### config.mk
export PLATFORM = ihp-sg13g2
export DESIGN_NAME = cu_pipe
export DESIGN_NICKNAME = d
export VERILOG_FILES = /design/src/rtl/cu_pkg.sv /design/src/rtl/cu_decode.sv /design/src/rtl/cu_pipe.sv
export SDC_FILE = /design/constraint.sdc
export NUM_CORES = 1
export LEC_CHECK = 0
export BUFFER_PORTS_ARGS = -buffer_cell sg13g2_buf_2
export CORE_AREA = 20 20 83 86
export CTS_CLUSTER_DIAMETER = 60
export DETAILED_ROUTE_END_ITERATION = 10
export DIE_AREA = 0 0 103 106
export PLACE_DENSITY = 0.68
export SYNTH_ARGS = -nofsm -noshare
export SYNTH_HDL_FRONTEND = slang
export SYNTH_SLANG_ARGS = --single-unit
### constraint.sdc
create_clock -name clk -period 1 [get_ports clk]
set_clock_uncertainty 0.05 [all_clocks]
set_input_delay 0.1 -clock clk [delete_from_list [all_inputs] [get_ports clk]]
set_output_delay 0.1 -clock clk [all_outputs]
set_load 0.005 [all_outputs]
### src/rtl/cu_pkg.sv
// Shared definitions for the pipelined control unit: opcodes, ALU operations,
// FSM state encoding and the control bundle carried across the ID/EX boundary.
package cu_pkg;

   localparam logic [4:0] OP_NOP  = 5'd0;
   localparam logic [4:0] OP_LDD  = 5'd1;
   localparam logic [4:0] OP_STD  = 5'd2;
   localparam logic [4:0] OP_ADD  = 5'd3;
   localparam logic [4:0] OP_NOT  = 5'd4;
   localparam logic [4:0] OP_IN   = 5'd5;
   localparam logic [4:0] OP_OUT  = 5'd6;
   localparam logic [4:0] OP_LDM  = 5'd7;
   localparam logic [4:0] OP_PUSH = 5'd8;
   localparam logic [4:0] OP_POP  = 5'd9;
   localparam logic [4:0] OP_JMP  = 5'd10;
   localparam logic [4:0] OP_CALL = 5'd11;

   localparam logic [2:0] ALU_NONE   = 3'd0;
   localparam logic [2:0] ALU_ADD    = 3'd1;
   localparam logic [2:0] ALU_NOT    = 3'd2;
   localparam logic [2:0] ALU_PASS_B = 3'd3;
   localparam logic [2:0] ALU_ADDR   = 3'd4;

   typedef enum logic [1:0] {
      S_DEC   = 2'd0,
      S_IMM   = 2'd1,
      S_CALL2 = 2'd2
   } state_t;

   typedef struct packed {
      logic [2:0] alu_op;
      logic       alu_src;
      logic       mem_w;
      logic       mem_r;
      logic       mtr;
      logic       reg_write;
      logic       branch;
      logic       in_en;
      logic       out_en;
      logic       stack_op;
      logic       push;
      logic       imm_sel;
      logic       ctrl_valid;
   } ctrl_bundle_t;

   // Bundle issued when the LDM immediate word arrives.
   function automatic ctrl_bundle_t ldm_imm_bundle();
      ctrl_bundle_t b;
      b            = '0;
      b.alu_op     = ALU_PASS_B;
      b.alu_src    = 1'b1;
      b.imm_sel    = 1'b1;
      b.reg_write  = 1'b1;
      b.ctrl_valid = 1'b1;
      return b;
   endfunction

   // Second issue of CALL: the branch to the target.
   function automatic ctrl_bundle_t call_branch_bundle();
      ctrl_bundle_t b;
      b            = '0;
      b.branch     = 1'b1;
      b.ctrl_valid = 1'b1;
      return b;
   endfunction

endpackage

### src/rtl/cu_decode.sv
// Combinational opcode decoder: single-word bundle, illegal flag and
// markers for the two multi-cycle instructions.
module cu_decode
   import cu_pkg::*;
#(
   parameter int OPCODE_W = 5
) (
   input  logic [OPCODE_W-1:0] opcode,
   output ctrl_bundle_t        bundle,
   output logic                illegal,
   output logic                is_ldm,
   output logic                is_call
);

   logic upper_nz;

   generate
      if (OPCODE_W > 5) begin : g_upper
         assign upper_nz = |opcode[OPCODE_W-1:5];
      end else begin : g_no_upper
         assign upper_nz = 1'b0;
      end
   endgenerate

   always_comb begin
      bundle  = '0;
      illegal = 1'b0;
      is_ldm  = 1'b0;
      is_call = 1'b0;
      if (upper_nz) begin
         illegal = 1'b1;
      end else begin
         case (opcode[4:0])
            OP_NOP: ;
            OP_LDD: begin
               bundle.alu_op     = ALU_ADDR;
               bundle.mem_r      = 1'b1;
               bundle.mtr        = 1'b1;
               bundle.reg_write  = 1'b1;
               bundle.ctrl_valid = 1'b1;
            end
            OP_STD: begin
               bundle.alu_op     = ALU_ADDR;
               bundle.mem_w      = 1'b1;
               bundle.ctrl_valid = 1'b1;
            end
            OP_ADD: begin
               bundle.alu_op     = ALU_ADD;
               bundle.reg_write  = 1'b1;
               bundle.ctrl_valid = 1'b1;
            end
            OP_NOT: begin
               bundle.alu_op     = ALU_NOT;
               bundle.reg_write  = 1'b1;
               bundle.ctrl_valid = 1'b1;
            end
            OP_IN: begin
               bundle.in_en      = 1'b1;
               bundle.reg_write  = 1'b1;
               bundle.ctrl_valid = 1'b1;
            end
            OP_OUT: begin
               bundle.out_en     = 1'b1;
               bundle.ctrl_valid = 1'b1;
            end
            // The opcode word of LDM issues nothing; the immediate word does.
            OP_LDM: is_ldm = 1'b1;
            OP_PUSH: begin
               bundle.stack_op   = 1'b1;
               bundle.push       = 1'b1;
               bundle.mem_w      = 1'b1;
               bundle.ctrl_valid = 1'b1;
            end
            OP_POP: begin
               bundle.stack_op   = 1'b1;
               bundle.mem_r      = 1'b1;
               bundle.mtr        = 1'b1;
               bundle.reg_write  = 1'b1;
               bundle.ctrl_valid = 1'b1;
            end
            OP_JMP: begin
               bundle.branch     = 1'b1;
               bundle.ctrl_valid = 1'b1;
            end
            OP_CALL: begin
               is_call           = 1'b1;
               bundle.stack_op   = 1'b1;
               bundle.push       = 1'b1;
               bundle.mem_w      = 1'b1;
               bundle.ctrl_valid = 1'b1;
            end
            default: illegal = 1'b1;
         endcase
      end
   end

endmodule

### src/rtl/cu_pipe.sv
// Registered ID-stage control unit: decodes into the ID/EX register and
// sequences LDM (opcode + immediate) and CALL (push + branch) with an FSM.
module cu_pipe
   import cu_pkg::*;
#(
   parameter int OPCODE_W = 5,
   parameter int ALU_OP_W = 3
) (
   input  logic                clk,
   input  logic                rst_n,
   input  logic                instr_valid,
   input  logic [OPCODE_W-1:0] opcode,
   input  logic                stall,
   input  logic                flush,
   output logic [ALU_OP_W-1:0] alu_op,
   output logic                alu_src,
   output logic                mem_w,
   output logic                mem_r,
   output logic                mtr,
   output logic                reg_write,
   output logic                branch,
   output logic                in_en,
   output logic                out_en,
   output logic                stack_op,
   output logic                push,
   output logic                imm_sel,
   output logic                ctrl_valid,
   output logic                fetch_hold,
   output logic                busy,
   output logic                illegal_op
);

   state_t       state_reg, state_next;
   ctrl_bundle_t bundle_reg, bundle_next;
   logic         fetch_hold_reg, fetch_hold_next;
   logic         illegal_reg, illegal_next;

   ctrl_bundle_t dec_bundle;
   logic         dec_illegal;
   logic         dec_is_ldm;
   logic         dec_is_call;

   cu_decode #(
      .OPCODE_W (OPCODE_W)
   ) u_decode (
      .opcode  (opcode),
      .bundle  (dec_bundle),
      .illegal (dec_illegal),
      .is_ldm  (dec_is_ldm),
      .is_call (dec_is_call)
   );

   always_comb begin
      state_next      = state_reg;
      bundle_next     = '0;
      fetch_hold_next = 1'b0;
      illegal_next    = 1'b0;
      case (state_reg)
         S_DEC: begin
            if (instr_valid) begin
               bundle_next  = dec_bundle;
               illegal_next = dec_illegal;
               if (dec_is_ldm) begin
                  state_next = S_IMM;
               end else if (dec_is_call) begin
                  fetch_hold_next = 1'b1;
                  state_next      = S_CALL2;
               end
            end
         end
         S_IMM: begin
            if (instr_valid) begin
               bundle_next = ldm_imm_bundle();
               state_next  = S_DEC;
            end
         end
         S_CALL2: begin
            bundle_next = call_branch_bundle();
            state_next  = S_DEC;
         end
         default: state_next = S_DEC;
      endcase
   end

   // Flush beats stall; a stall freezes everything except the illegal pulse.
   always_ff @(posedge clk or negedge rst_n) begin
      if (!rst_n) begin
         state_reg      <= S_DEC;
         bundle_reg     <= '0;
         fetch_hold_reg <= 1'b0;
         illegal_reg    <= 1'b0;
      end else if (flush) begin
         state_reg      <= S_DEC;
         bundle_reg     <= '0;
         fetch_hold_reg <= 1'b0;
         illegal_reg    <= 1'b0;
      end else if (stall) begin
         illegal_reg    <= 1'b0;
      end else begin
         state_reg      <= state_next;
         bundle_reg     <= bundle_next;
         fetch_hold_reg <= fetch_hold_next;
         illegal_reg    <= illegal_next;
      end
   end

   assign alu_op     = ALU_OP_W'(bundle_reg.alu_op);
   assign alu_src    = bundle_reg.alu_src;
   assign mem_w      = bundle_reg.mem_w;
   assign mem_r      = bundle_reg.mem_r;
   assign mtr        = bundle_reg.mtr;
   assign reg_write  = bundle_reg.reg_write;
   assign branch     = bundle_reg.branch;
   assign in_en      = bundle_reg.in_en;
   assign out_en     = bundle_reg.out_en;
   assign stack_op   = bundle_reg.stack_op;
   assign push       = bundle_reg.push;
   assign imm_sel    = bundle_reg.imm_sel;
   assign ctrl_valid = bundle_reg.ctrl_valid;
   assign fetch_hold = fetch_hold_reg;
   assign busy       = (state_reg != S_DEC);
   assign illegal_op = illegal_reg;

endmodule
* Yosys cells after proc, flatten, opt, wreduce, memory -nomap -nowiden
Cells that the tools add are included.
** Operators by class
- Mux-type cells :: 35
- Equality and inequality tests :: 17
- Reduce and logical (&&, ||, !) cells :: 12
** Operators by type and width (count)
- 15-bit 2-to-1 mux :: 3
- 15-bit case mux with 3 select lines :: 1
- 1-bit 2-to-1 mux :: 21
- 5-bit by 3-bit equality test with 1-bit output, second input constant :: 4
- 5-bit by 4-bit equality test with 1-bit output, second input constant :: 4
- 14-bit 2-to-1 mux :: 1
- 2-bit 2-to-1 mux :: 7
- 12-bit OR reduction :: 1
- 5-bit by 2-bit equality test with 1-bit output, second input constant :: 2
- 10-bit OR reduction :: 1
- 3-bit case mux with 3 select lines :: 1
- 3-bit inequality test, second input constant :: 2
- 2-bit OR reduction :: 3
- 3-bit OR reduction :: 2
- 5-bit by 1-bit equality test with 1-bit output, second input constant :: 1
- 5-bit zero test :: 1
- 5-bit OR reduction :: 1
- 4-bit by 2-bit inequality test with 1-bit output, second input constant :: 1
- 2-bit case mux with 2 select lines :: 1
- 4-bit AND reduction :: 1
- 2-bit by 1-bit equality test with 1-bit output, second input constant :: 1
- 2-bit equality test, second input constant :: 1
- 2-bit zero test :: 1
- 2-bit by 1-bit inequality test with 1-bit output, second input constant :: 1
- 2-bit nonzero test :: 1
** Word-level totals
- Word-level logic and storage cells :: 80
- Bits of input ports :: 10
- Register bits :: 19

* Logic depth before layout (Yosys ltp)
Gate-level depths: netlist of run 1.
- Depth after elaboration :: 8
- Mapped depth :: 6

* Modules after synthesis
A second synthesis of run 1 with hierarchy kept.
** Unflattened totals
- Cell total of the unflattened synthesis :: 117
- Area total of the unflattened synthesis :: 1934.1 µm²
** Modules (own cells, without submodules)
- cu_pipe :: area an instance 1540.4 µm², instances 1, sequential area each 930.8 µm², cells an instance 78
- cu_decode :: area an instance 393.7 µm², instances 1, sequential area each 0.0 µm², cells an instance 39

* Worst setup path before layout of run 1
Ideal clock, no wire load.
- Path type :: reg-to-reg
- Start :: register state_reg[0]
- End :: register bundle_reg (netlist bit alu_op[2])
- Slack :: 0.136 ns
- Data arrival time :: 0.697 ns
- Setup time :: 0.117 ns
- Stages on the path, launching flop included :: 6
- Cell sequence :: dfrbpq_1 buf_8 or2_1 nor4_2 and3_1 a21o_1
** Between the ends
- Word-level cells in the longest chain between the ends :: 4
- Elaborated cells on any way between the ends :: 6
- Those cells by class :: eq/ne: 2; mux: 3; reduce/logical: 1
** RTL lines
- start: declaration :: line cu_pipe.sv:33 : state_t state_reg, state_next;
- start signal: assignment :: line cu_pipe.sv:100 : state_reg <= state_next;
- 2-bit equality test, or another cell as far along :: line cu_pipe.sv:58 : case (state_reg)
- 15-bit case mux with 3 select lines * :: line cu_pipe.sv:58
- 15-bit 2-to-1 mux * :: line cu_pipe.sv:97 : end else if (stall) begin
- 15-bit 2-to-1 mux * :: line cu_pipe.sv:92 : end else if (flush) begin
- end signal: assignment :: line cu_pipe.sv:101 : bundle_reg <= bundle_next;
- end: declaration :: line cu_pipe.sv:34 : ctrl_bundle_t bundle_reg, bundle_next;
Every way passes the cells marked *; elsewhere a longest branch is shown, timed or not. The select of a mux whose other input is x is not followed.
A chain may end at the register's enable or synchronous reset.

* Final worst setup path of run 1
- Start :: register state_reg[1]
- End :: register bundle_reg (netlist bit mem_w)
The elaborated chain is that of the path after synthesis.

==> results of run 1 <==
through the flow:
step	cells	util, %
4_1_cts	143	51.7
5_1_grt	148	53.0
3_5_place_dp	135	50.1
3_3_place_gp	135	50.1
6_report	148	53.0
2_1_floorplan	108	-
power by group through the flow:
stage / sequential (uW) / combinational (uW) / clock (uW)
5_1_grt: 926 / 122 / 314
6_report: 928 / 109 / 269
3_3_place_gp: 943 / 104 / 0
4_1_cts: 927 / 105 / 283
3_5_place_dp: 943 / 105 / 0
2_1_floorplan: 944 / 57.5 / 0
cell type report:
cell class                      count  area [sq um]  share of cell area [%]
Sequential cell                    17           836                    41.8
Clock buffer                        5          45.4                    2.27
Timing Repair Buffer               38           334                    16.7
Inverter                            7          38.1                    1.90
Multi-Input combinational cell     78           731                    36.5
Clock inverter                      3          16.3                   0.816
worst reg2reg max path, delay by kind of cell, from the launching register on:
kind / cells / stage delay [ps]
AOI/OAI and AO/OA: 1 / 100
and+or+nand+nor: 3 / 470
DFF: 1 / 200
cells in the final DEF, fill, tap and decap left out, types with 2 or more instances in the layout:
| cell | Yosys | final |
|---|---|---|
| nand2b_1 | 3 | 3 |
| a21o_1 | 3 | 3 |
| nor2b_1 | 4 | 4 |
| inv_1 | 7 | 10 |
| buf_1 | 2 | 10 |
| o21ai_1 | 11 | 11 |
| nor3_1 | 5 | 5 |
| buf_2 | 1 | 32 |
| dfrbpq_1 | 17 | 15 |
| a221oi_1 | 2 | 2 |
| nor2_1 | 14 | 14 |
| a21oi_1 | 10 | 10 |
| dfrbpq_2 | 0 | 2 |
| nand3_1 | 2 | 2 |
| nand2_1 | 14 | 14 |
metal layers:
layer	vias up	track usage (%)	wire length (um)
Metal4	0	0.276	89
Metal2	387	11.7	1680
Metal1	455	-	-
Metal5	-	0	0
Metal3	20	7.74	1610
what timing repair did:
| action | CTS | global route |
|---|---|---|
| setup endpoints to repair | 0 | 6 |
| gates resized for setup | 0 | 2 |
| endpoints found under the hold margin | 0 | 1 |
| setup buffers | 0 | 4 |
| hold buffers | 0 | 1 |
logic make-up after synthesis:
logic type	count (synthesis)	share of synthesized area, %
AO/OA/AOI/OAI	26	15.3
AND/OR/NAND/NOR	50	26.1
XOR/XNOR	1	0.860
flip-flops	17	49.4
multiplexers	1	1.08
buffers and inverters	13	7.31
worst min path at each step:
stage / cells past startpoint / slack (ps) / to
after floorplan: 2 / 140 / illegal_op$_DFF_PN0_
after global placement: 1 / 220 / branch$_DFFE_PN0P_
after detailed placement: 2 / 220 / push$_DFFE_PN0P_
after CTS: 1 / 20 / branch$_DFFE_PN0P_
after global routing: 3 / 60 / illegal_op$_DFF_PN0_
final: 2 / 70 / mtr$_DFFE_PN0P_
==> flow_metrics.env, run 1 <==
export IMPL_status="finished, final reports clean"
export IMPL_avgSynthCellArea_sq_um=15.6
export IMPL_slew_violations=0
export IMPL_die_w_um=103
export IMPL_largest_register_ffs=3
export IMPL_design_area_sq_um=2000
export IMPL_cp_data_required_time_ps=1010
export IMPL_dieArea_sq_um=10900
export IMPL_antenna_left=0
export IMPL_antenna_found_initial=0
export IMPL_area_growth_syn_to_layout_pct=18.6
export IMPL_clkPwrFrac_pct=20.6
export IMPL_fmax_mhz=1060
export IMPL_cts_root_buf="buf_2"
export IMPL_r2r_slack_ps=50
export IMPL_nNetsFinal=157
export IMPL_synth_seq_area_share_pct=49.4
export IMPL_yosysTopAreaCellShare_pct=49.4
export IMPL_grt_max_degree=9
export IMPL_cts_tree="built"
export IMPL_vdd_ir_drop_max_mv=2.98
export IMPL_synth_top_cell_by_area="dfrbpq_1"
export IMPL_fp_row_count=16
export IMPL_min_path_type="primary input to register"
export IMPL_clk_latency_ps=190
export IMPL_clk_path_buf_depth=2
export IMPL_critical_path_top_delay_family="simple AND/OR/NAND/NOR gates"
export IMPL_cts_clk_slew_worst_paths_ps=60
export IMPL_drt_total_wl_um=3380
export IMPL_vias=862
export IMPL_p_total_uw=1310
export IMPL_wl_per_cell_um=22.8
export IMPL_drc=0
export IMPL_dr_pass1_iters=4
export IMPL_track_usage_pct=4.77
export IMPL_crit_path_start_kind="register"
export IMPL_drive_above_1_share_pct=25.0
export IMPL_io_pins=28
export IMPL_post_place_ws_ps=45.6
export IMPL_final_fill_count=249
export IMPL_synthesis_nets=118
export IMPL_max_stage_delay_ps=200
export IMPL_timing_rr_start="state_reg[1]$_DFFE_PN0P_"
export IMPL_synth_area_leaders="dfrbpq_1, nand2_1, nor2_1"
export IMPL_r2r_end="mem_w$_DFFE_PN0P_"
export IMPL_synthTopCellsByCount="dfrbpq_1, nand2_1, nor2_1, o21ai_1, a21oi_1"
export IMPL_synth_cell_types=26
export IMPL_fin_crit_ps=947
export IMPL_grt_pass1_wl_um=5410
export IMPL_hpwl_um=2700
export IMPL_grt_pass1_vias=862
export IMPL_cts_made_buffers=5
export IMPL_clock_sinks=17
export IMPL_synth_seq_cells=17
export IMPL_core_area_sq_um=3770
export IMPL_timing_critical_path_fanout_max=5
export IMPL_p_seq_share_pct=71.0
export IMPL_worst_pin_slew_ps=249
export IMPL_hold_worst_slack_ps=74.7
export IMPL_powerDensity_nw_per_um2=653
export IMPL_setup_worst_path_start="state_reg[1]$_DFFE_PN0P_"
export IMPL_setup_worst_path_class="register to register"
export IMPL_h_tree_depth=2
export IMPL_io_buffers=27
export IMPL_hold_path_startpoint="opcode[2]"
export IMPL_synth_cells=108
export IMPL_cp_cell_sequence="nand2b_2 -> nand3b_1 -> nand2b_1 -> o21ai_1"
export IMPL_reg2reg_depth=4
export IMPL_timing_final_crit_share_pct=94.7
export IMPL_cp_slowest_cell="dfrbpq_2"
export IMPL_max_cap_viol_count=0
export IMPL_taps=0
export IMPL_path_depth=4
export IMPL_layout_setup_ws_ps=52.8
export IMPL_drt_iter0_drc=97
export IMPL_crit_path_end="mem_w$_DFFE_PN0P_"
export IMPL_diodes=0
export IMPL_timing_slew_headroom_pct=90.1
export IMPL_synth_ff_type="dfrbpq_1"
export IMPL_cp_arrival_ps=960
export IMPL_p_leak_uw=0.114
export IMPL_drv_fanout=0
export IMPL_gr_total_overflow=0
export IMPL_die_y_um=106
export IMPL_start_util_pct=44.7
export IMPL_end_kind="register"
export IMPL_syn_area_sq_um=1690
export IMPL_swShare_pct=17.6
export IMPL_place_gp_congestion=0.542
export IMPL_finalHoldViolCount=0
export IMPL_intPower_uw=1080
export IMPL_synth_most_common_cell="dfrbpq_1"
export IMPL_placed_area_sq_um=1890
export IMPL_p_sw_uw=229
export IMPL_finalSetupTns_ps=0
export IMPL_via_per_inst=5.82
export IMPL_setup_violations=0
export IMPL_cp_num_buf_inv=0
export IMPL_yosysWarnings=1
export IMPL_comb_power_share_pct=8.4
Note: power is estimated with default switching activity, not from simulation.
==> run 2, diff against run 1 <==
==> constraint.sdc (replaced) <==
create_clock -name clk -period 1 [get_ports clk]
set_clock_uncertainty 0.05 [all_clocks]
set_input_delay 0.1 -clock clk [delete_from_list [all_inputs] [get_ports clk]]
set_output_delay 0.1 -clock clk [all_outputs]
set_load 0.1 [all_outputs]
==> run 2 against run 1 <==
Effect of this change:
- final cell count fell by 0.68%
- sequential power is essentially flat
- worst hold slack worse by 27 ps
- final area decreased by 0.27%
- power up 2.5%
- core utilization decreased by 0.14 points
- global-route usage decreased by 0.087 points
- sequential share of layout area is 0.11 points higher
- critical endpoint is now out_en$_DFFE_PN0P_
- largest cell class unchanged
- highest routed layer is now Metal5
==> flow_metrics.env, run 2 (same netlist as run 1, synthesis figures left out) <==
export IMPL_max_stage_delay_ps=210
export IMPL_largest_register_ffs=3
export IMPL_comb_power_share_pct=10.8
export IMPL_clk_latency_ps=180
export IMPL_fmax_mhz=1070
export IMPL_intPower_uw=1080
export IMPL_finalSetupTns_ps=0
export IMPL_wl_metal2_um=1750
export IMPL_min_path_type="primary input to async pin"
export IMPL_antenna_found_initial=0
export IMPL_cts_clk_slew_worst_paths_ps=50
export IMPL_area_growth_syn_to_layout_pct=18.3
export IMPL_track_usage_pct=4.68
export IMPL_timing_rr_start="state_reg[1]$_DFFE_PN0P_"
export IMPL_nNetsFinal=156
export IMPL_clk_path_buf_depth=2
export IMPL_antenna_left=0
export IMPL_diodes=0
export IMPL_core_area_sq_um=3770
export IMPL_grt_pass1_vias=892
export IMPL_setup_worst_path_class="register to register"
export IMPL_max_cap_viol_count=0
export IMPL_gr_total_overflow=0
export IMPL_p_sw_uw=261
export IMPL_reg2reg_depth=5
export IMPL_drv_fanout=0
export IMPL_mostFrequentLayoutCells="buf_2, dfrbpq_1, nor2_1, nand2_1, o21ai_1"
export IMPL_post_place_ws_ps=32.8
export IMPL_fp_row_count=16
export IMPL_taps=0
export IMPL_final_fill_count=232
export IMPL_fin_crit_ps=934
export IMPL_rsz0062_at_grt="no"
export IMPL_timing_final_crit_share_pct=93.4
export IMPL_clock_sinks=17
export IMPL_vdd_ir_drop_max_mv=2.63
export IMPL_drive_above_1_share_pct=27.2
export IMPL_place_gp_congestion=0.529
export IMPL_timing_slew_headroom_pct=90.7
export IMPL_r2r_slack_ps=70
export IMPL_io_pins=28
export IMPL_utilization_pct=52.9
export IMPL_powerDensity_nw_per_um2=671
export IMPL_cts_root_buf="buf_2"
export IMPL_swShare_pct=19.5
export IMPL_clkPwrFrac_pct=19.9
export IMPL_cts_hold_buf=0
export IMPL_end_kind="register"
export IMPL_p_leak_uw=0.118
export IMPL_vias=855
export IMPL_cp_data_required_time_ps=1020
export IMPL_r2r_end="out_en$_DFFE_PN0P_"
export IMPL_design_area_sq_um=2000
export IMPL_finalHoldViolCount=0
export IMPL_die_w_um=103
export IMPL_drc=0
export IMPL_start_util_pct=44.7
export IMPL_cts_tree="built"
export IMPL_io_buffers=27
export IMPL_dieArea_sq_um=10900
export IMPL_wl_per_cell_um=23.6
export IMPL_hold_worst_slack_ps=48.2
export IMPL_grt_max_degree=9
export IMPL_crit_path_start_kind="register"
export IMPL_slew_violations=0
export IMPL_hpwl_um=2790
export IMPL_status="finished, final reports clean"
export IMPL_cp_cell_sequence="nand2b_2 -> nand3b_1 -> buf_4 -> nor3_1 -> a21o_1"
export IMPL_h_tree_depth=2
export IMPL_drt_total_wl_um=3470
export IMPL_die_y_um=106
export IMPL_timing_critical_path_fanout_max=5
export IMPL_drt_iter0_drc=98
export IMPL_cp_slowest_cell="dfrbpq_2"
export IMPL_cp_arrival_ps=960
export IMPL_via_per_inst=5.82
export IMPL_dr_wl_metal4_um=55
export IMPL_dr_wl_metal3_um=1660
export IMPL_setup_violations=0
export IMPL_grt_pass1_wl_um=5440
export IMPL_final_common_cell="buf_2"
export IMPL_p_seq_share_pct=69.3
export IMPL_worst_pin_slew_ps=232
export IMPL_cts_made_buffers=5
export IMPL_layout_setup_ws_ps=66.2
export IMPL_placed_area_sq_um=1910
export IMPL_dr_pass1_iters=4
-- run 2: changes by cell type in the layout (fill, tap and decap cells not counted), sizes merged --
cell,change
dlygate4sd3,-1
-- run 2: routing by layer --
layer / up-vias / share of wire (%) / GRT usage (%)
Metal1: 453 / - / -
Metal2: 384 / 50 / 11.5
Metal3: 16 / 48 / 7.77
Metal4: 2 / 1.6 / 0
Metal5: - / 0.058 / 0
-- run 2: timing repair --
item,CTS,global route
setup buffers,0,2
resized for setup,0,2
endpoints found under the setup margin,0,6
endpoints found under the hold margin,0,0
-- run 2: worst max-delay path by stage --
stage	start	to	slack, ps	depth (start not counted)
floorplan	state_reg[0]$_DFFE_PN0P_	state_reg[0]$_DFFE_PN0P_	60	6
global placement	state_reg[1]$_DFFE_PN0P_	out_en$_DFFE_PN0P_	10	4
detailed placement	state_reg[1]$_DFFE_PN0P_	out_en$_DFFE_PN0P_	30	4
CTS	state_reg[1]$_DFFE_PN0P_	out_en$_DFFE_PN0P_	10	4
global route	state_reg[1]$_DFFE_PN0P_	out_en$_DFFE_PN0P_	6	5
finish	state_reg[1]$_DFFE_PN0P_	out_en$_DFFE_PN0P_	70	5
-- run 2: critical path, delay by kind of cell (launching register included) --
kind	cells	cell delay, ps
buffers and inverters	1	100
AO/OA/AOI/OAI	1	90
AND/OR/NAND/NOR	3	370
flip-flops	1	210
-- run 2: per-stage QoR --
step / power, uW / cells
CTS: 1350 / 145
global placement: 1080 / 137
floorplan: 1040 / 108
global route: 1390 / 147
finish: 1340 / 147
detailed placement: 1090 / 137
-- run 2: cell type report --
type	instances	area [sq um]	area share, %
sequential	17	836	41.9
multi-input combinational	78	731	36.6
timing repair buffer	37	327	16.4
clock buffer	5	45.4	2.27
inverter	7	39.9	2.00
clock inverter	3	16.3	0.818
-- run 2: power groups by stage --
| stage | combinational (uW) | sequential (uW) | clock, uW |
|---|---|---|---|
| 5_1_grt | 157 | 926 | 312 |
| 6_report | 145 | 928 | 266 |
| 3_5_place_dp | 143 | 943 | 0 |
| 2_1_floorplan | 60.4 | 976 | 0 |
| 3_3_place_gp | 141 | 943 | 0 |
| 4_1_cts | 143 | 927 | 282 |
==> run 3, diff against run 2 <==
REMOVE_ABC_BUFFERS = 1   (was unset)
==> run 3 against run 2 <==
Effect of this change:
- critical path type unchanged
- sequential share of layout area down 0.64 points
- first-iteration DRC count decreased by 44%
- core utilization is 0.82 points higher
- global-route usage unchanged
- largest cell class unchanged
- die area is the same
- critical endpoint is now in_en$_DFFE_PN0P_
==> flow_metrics.env, run 3 (same netlist as run 1, synthesis figures left out) <==
export IMPL_antenna_left=0
export IMPL_vias=886
export IMPL_timing_rr_start="state_reg[0]$_DFFE_PN0P_"
export IMPL_cts_root_buf="buf_2"
export IMPL_clk_latency_ps=190
export IMPL_finalSetupTns_ps=0
export IMPL_utilization_pct=53.7
export IMPL_regArea_sq_um=836
export IMPL_clk_path_buf_depth=2
export IMPL_cp_num_buf_inv=1
export IMPL_drv_fanout=0
export IMPL_timing_critical_path_fanout_max=6
export IMPL_dieArea_sq_um=10900
export IMPL_clock_sinks=17
export IMPL_timing_slew_headroom_pct=89.7
export IMPL_place_gp_congestion=0.541
export IMPL_cts_clk_slew_worst_paths_ps=70
export IMPL_final_common_cell="buf_2"
export IMPL_diodes=0
export IMPL_dr_wl_metal4_um=82
export IMPL_drt_iter0_drc=55
export IMPL_multi_input_area_sq_um=746
export IMPL_die_w_um=103
export IMPL_drt_total_wl_um=3480
export IMPL_drc=0
export IMPL_powerDensity_nw_per_um2=663
export IMPL_largest_register_ffs=3
export IMPL_wl_per_cell_um=23.6
export IMPL_cp_slowest_cell="dfrbpq_2"
export IMPL_grt_pass1_vias=861
export IMPL_slew_violations=0
export IMPL_cp_data_required_time_ps=990
export IMPL_cts_tree="built"
export IMPL_io_buffers=27
export IMPL_vdd_ir_drop_max_mv=4.03
export IMPL_dr_pass1_iters=4
export IMPL_antenna_found_initial=0
export IMPL_h_tree_depth=2
export IMPL_dr_wl_metal3_um=1540
export IMPL_timing_final_crit_share_pct=96.0
export IMPL_cts_made_buffers=5
export IMPL_post_place_ws_ps=45.6
export IMPL_p_leak_uw=0.120
export IMPL_setup_violations=0
export IMPL_layout_setup_ws_ps=39.7
export IMPL_cp_cell_sequence="or2_1 -> nor4_2 -> buf_2 -> nand2_2 -> o21ai_1"
export IMPL_grt_max_degree=9
export IMPL_r2r_slack_ps=40
export IMPL_track_usage_pct=4.68
export IMPL_min_path_type="primary input to async pin"
export IMPL_fp_row_count=16
export IMPL_drive_above_1_share_pct=29.9
export IMPL_fmax_mhz=1040
export IMPL_area_growth_syn_to_layout_pct=20.1
export IMPL_die_y_um=106
export IMPL_via_per_inst=6.03
export IMPL_rsz0062_at_grt="no"
export IMPL_core_area_sq_um=3770
export IMPL_taps=0
export IMPL_reg2reg_depth=5
export IMPL_gr_total_overflow=0
export IMPL_nNetsFinal=156
export IMPL_io_pins=28
export IMPL_fin_crit_ps=960
export IMPL_hpwl_um=2790
export IMPL_start_util_pct=44.7
export IMPL_status="finished, final reports clean"
export IMPL_wl_metal2_um=1860
export IMPL_critical_path_top_delay_family="simple AND/OR/NAND/NOR gates"
export IMPL_mostFrequentLayoutCells="buf_2, dfrbpq_1, nor2_1"
export IMPL_r2r_end="in_en$_DFFE_PN0P_"
export IMPL_setup_worst_path_class="register to register"
export IMPL_cp_arrival_ps=950
export IMPL_p_total_uw=1340
export IMPL_worst_pin_slew_ps=259
export IMPL_grt_pass1_wl_um=5470
export IMPL_crit_path_start_kind="register"
export IMPL_end_kind="register"
export IMPL_max_stage_delay_ps=220
export IMPL_cts_hold_buf=0
export IMPL_final_fill_count=217
export IMPL_finalHoldViolCount=0
export IMPL_max_cap_viol_count=0
[run 3: routing by layer]
| metal | track usage (%) | share of wire [%] | up-vias |
|---|---|---|---|
| Metal5 | 0 | 0 | - |
| Metal2 | 12.3 | 53 | 416 |
| Metal4 | 0 | 2.4 | 0 |
| Metal3 | 7.18 | 44 | 17 |
| Metal1 | - | - | 453 |
[run 3: through the flow]
step	hold WS [ps]	instance area, sq um	instances
global placement	222	1910	136
global route	10.8	2030	147
floorplan	103	1600	102
detailed placement	226	1910	136
finish	26.0	2030	147
CTS	23.3	1980	145
[run 3: worst max path at each step]
stage | startpoint | to | depth (start not counted)
finish | state_reg[0]$_DFFE_PN0P_ | in_en$_DFFE_PN0P_ | 5
global placement | state_reg[0]$_DFFE_PN0P_ | alu_op[2]$_DFFE_PN0P_ | 4
CTS | state_reg[1]$_DFFE_PN0P_ | in_en$_DFFE_PN0P_ | 4
detailed placement | state_reg[0]$_DFFE_PN0P_ | in_en$_DFFE_PN0P_ | 4
global route | state_reg[1]$_DFFE_PN0P_ | mem_w$_DFFE_PN0P_ | 4
floorplan | alu_src$_DFFE_PN0P_ | alu_src$_DFFE_PN0P_ | 2
[run 3: final cells by class]
type	instances	share of cell area (%)
inverters	7	1.97
clock inverters	3	0.806
repair buffers	37	16.9
multi-input cells	78	36.8
flip-flops and latches	17	41.3
clock buffers	5	2.24
[run 3: repair_timing]
action                     4_1_cts  5_1_grt
pin swaps                        2        1
resized for setup                1        7
setup endpoints to repair        2        8
setup buffers                    1        2
[run 3: power by group]
group	internal (uW)	total, uW	switching (uW)
Sequential	925	928	2.92
Combinational	44.9	148	103
Clock	109	268	160
Total	1080	1340	265
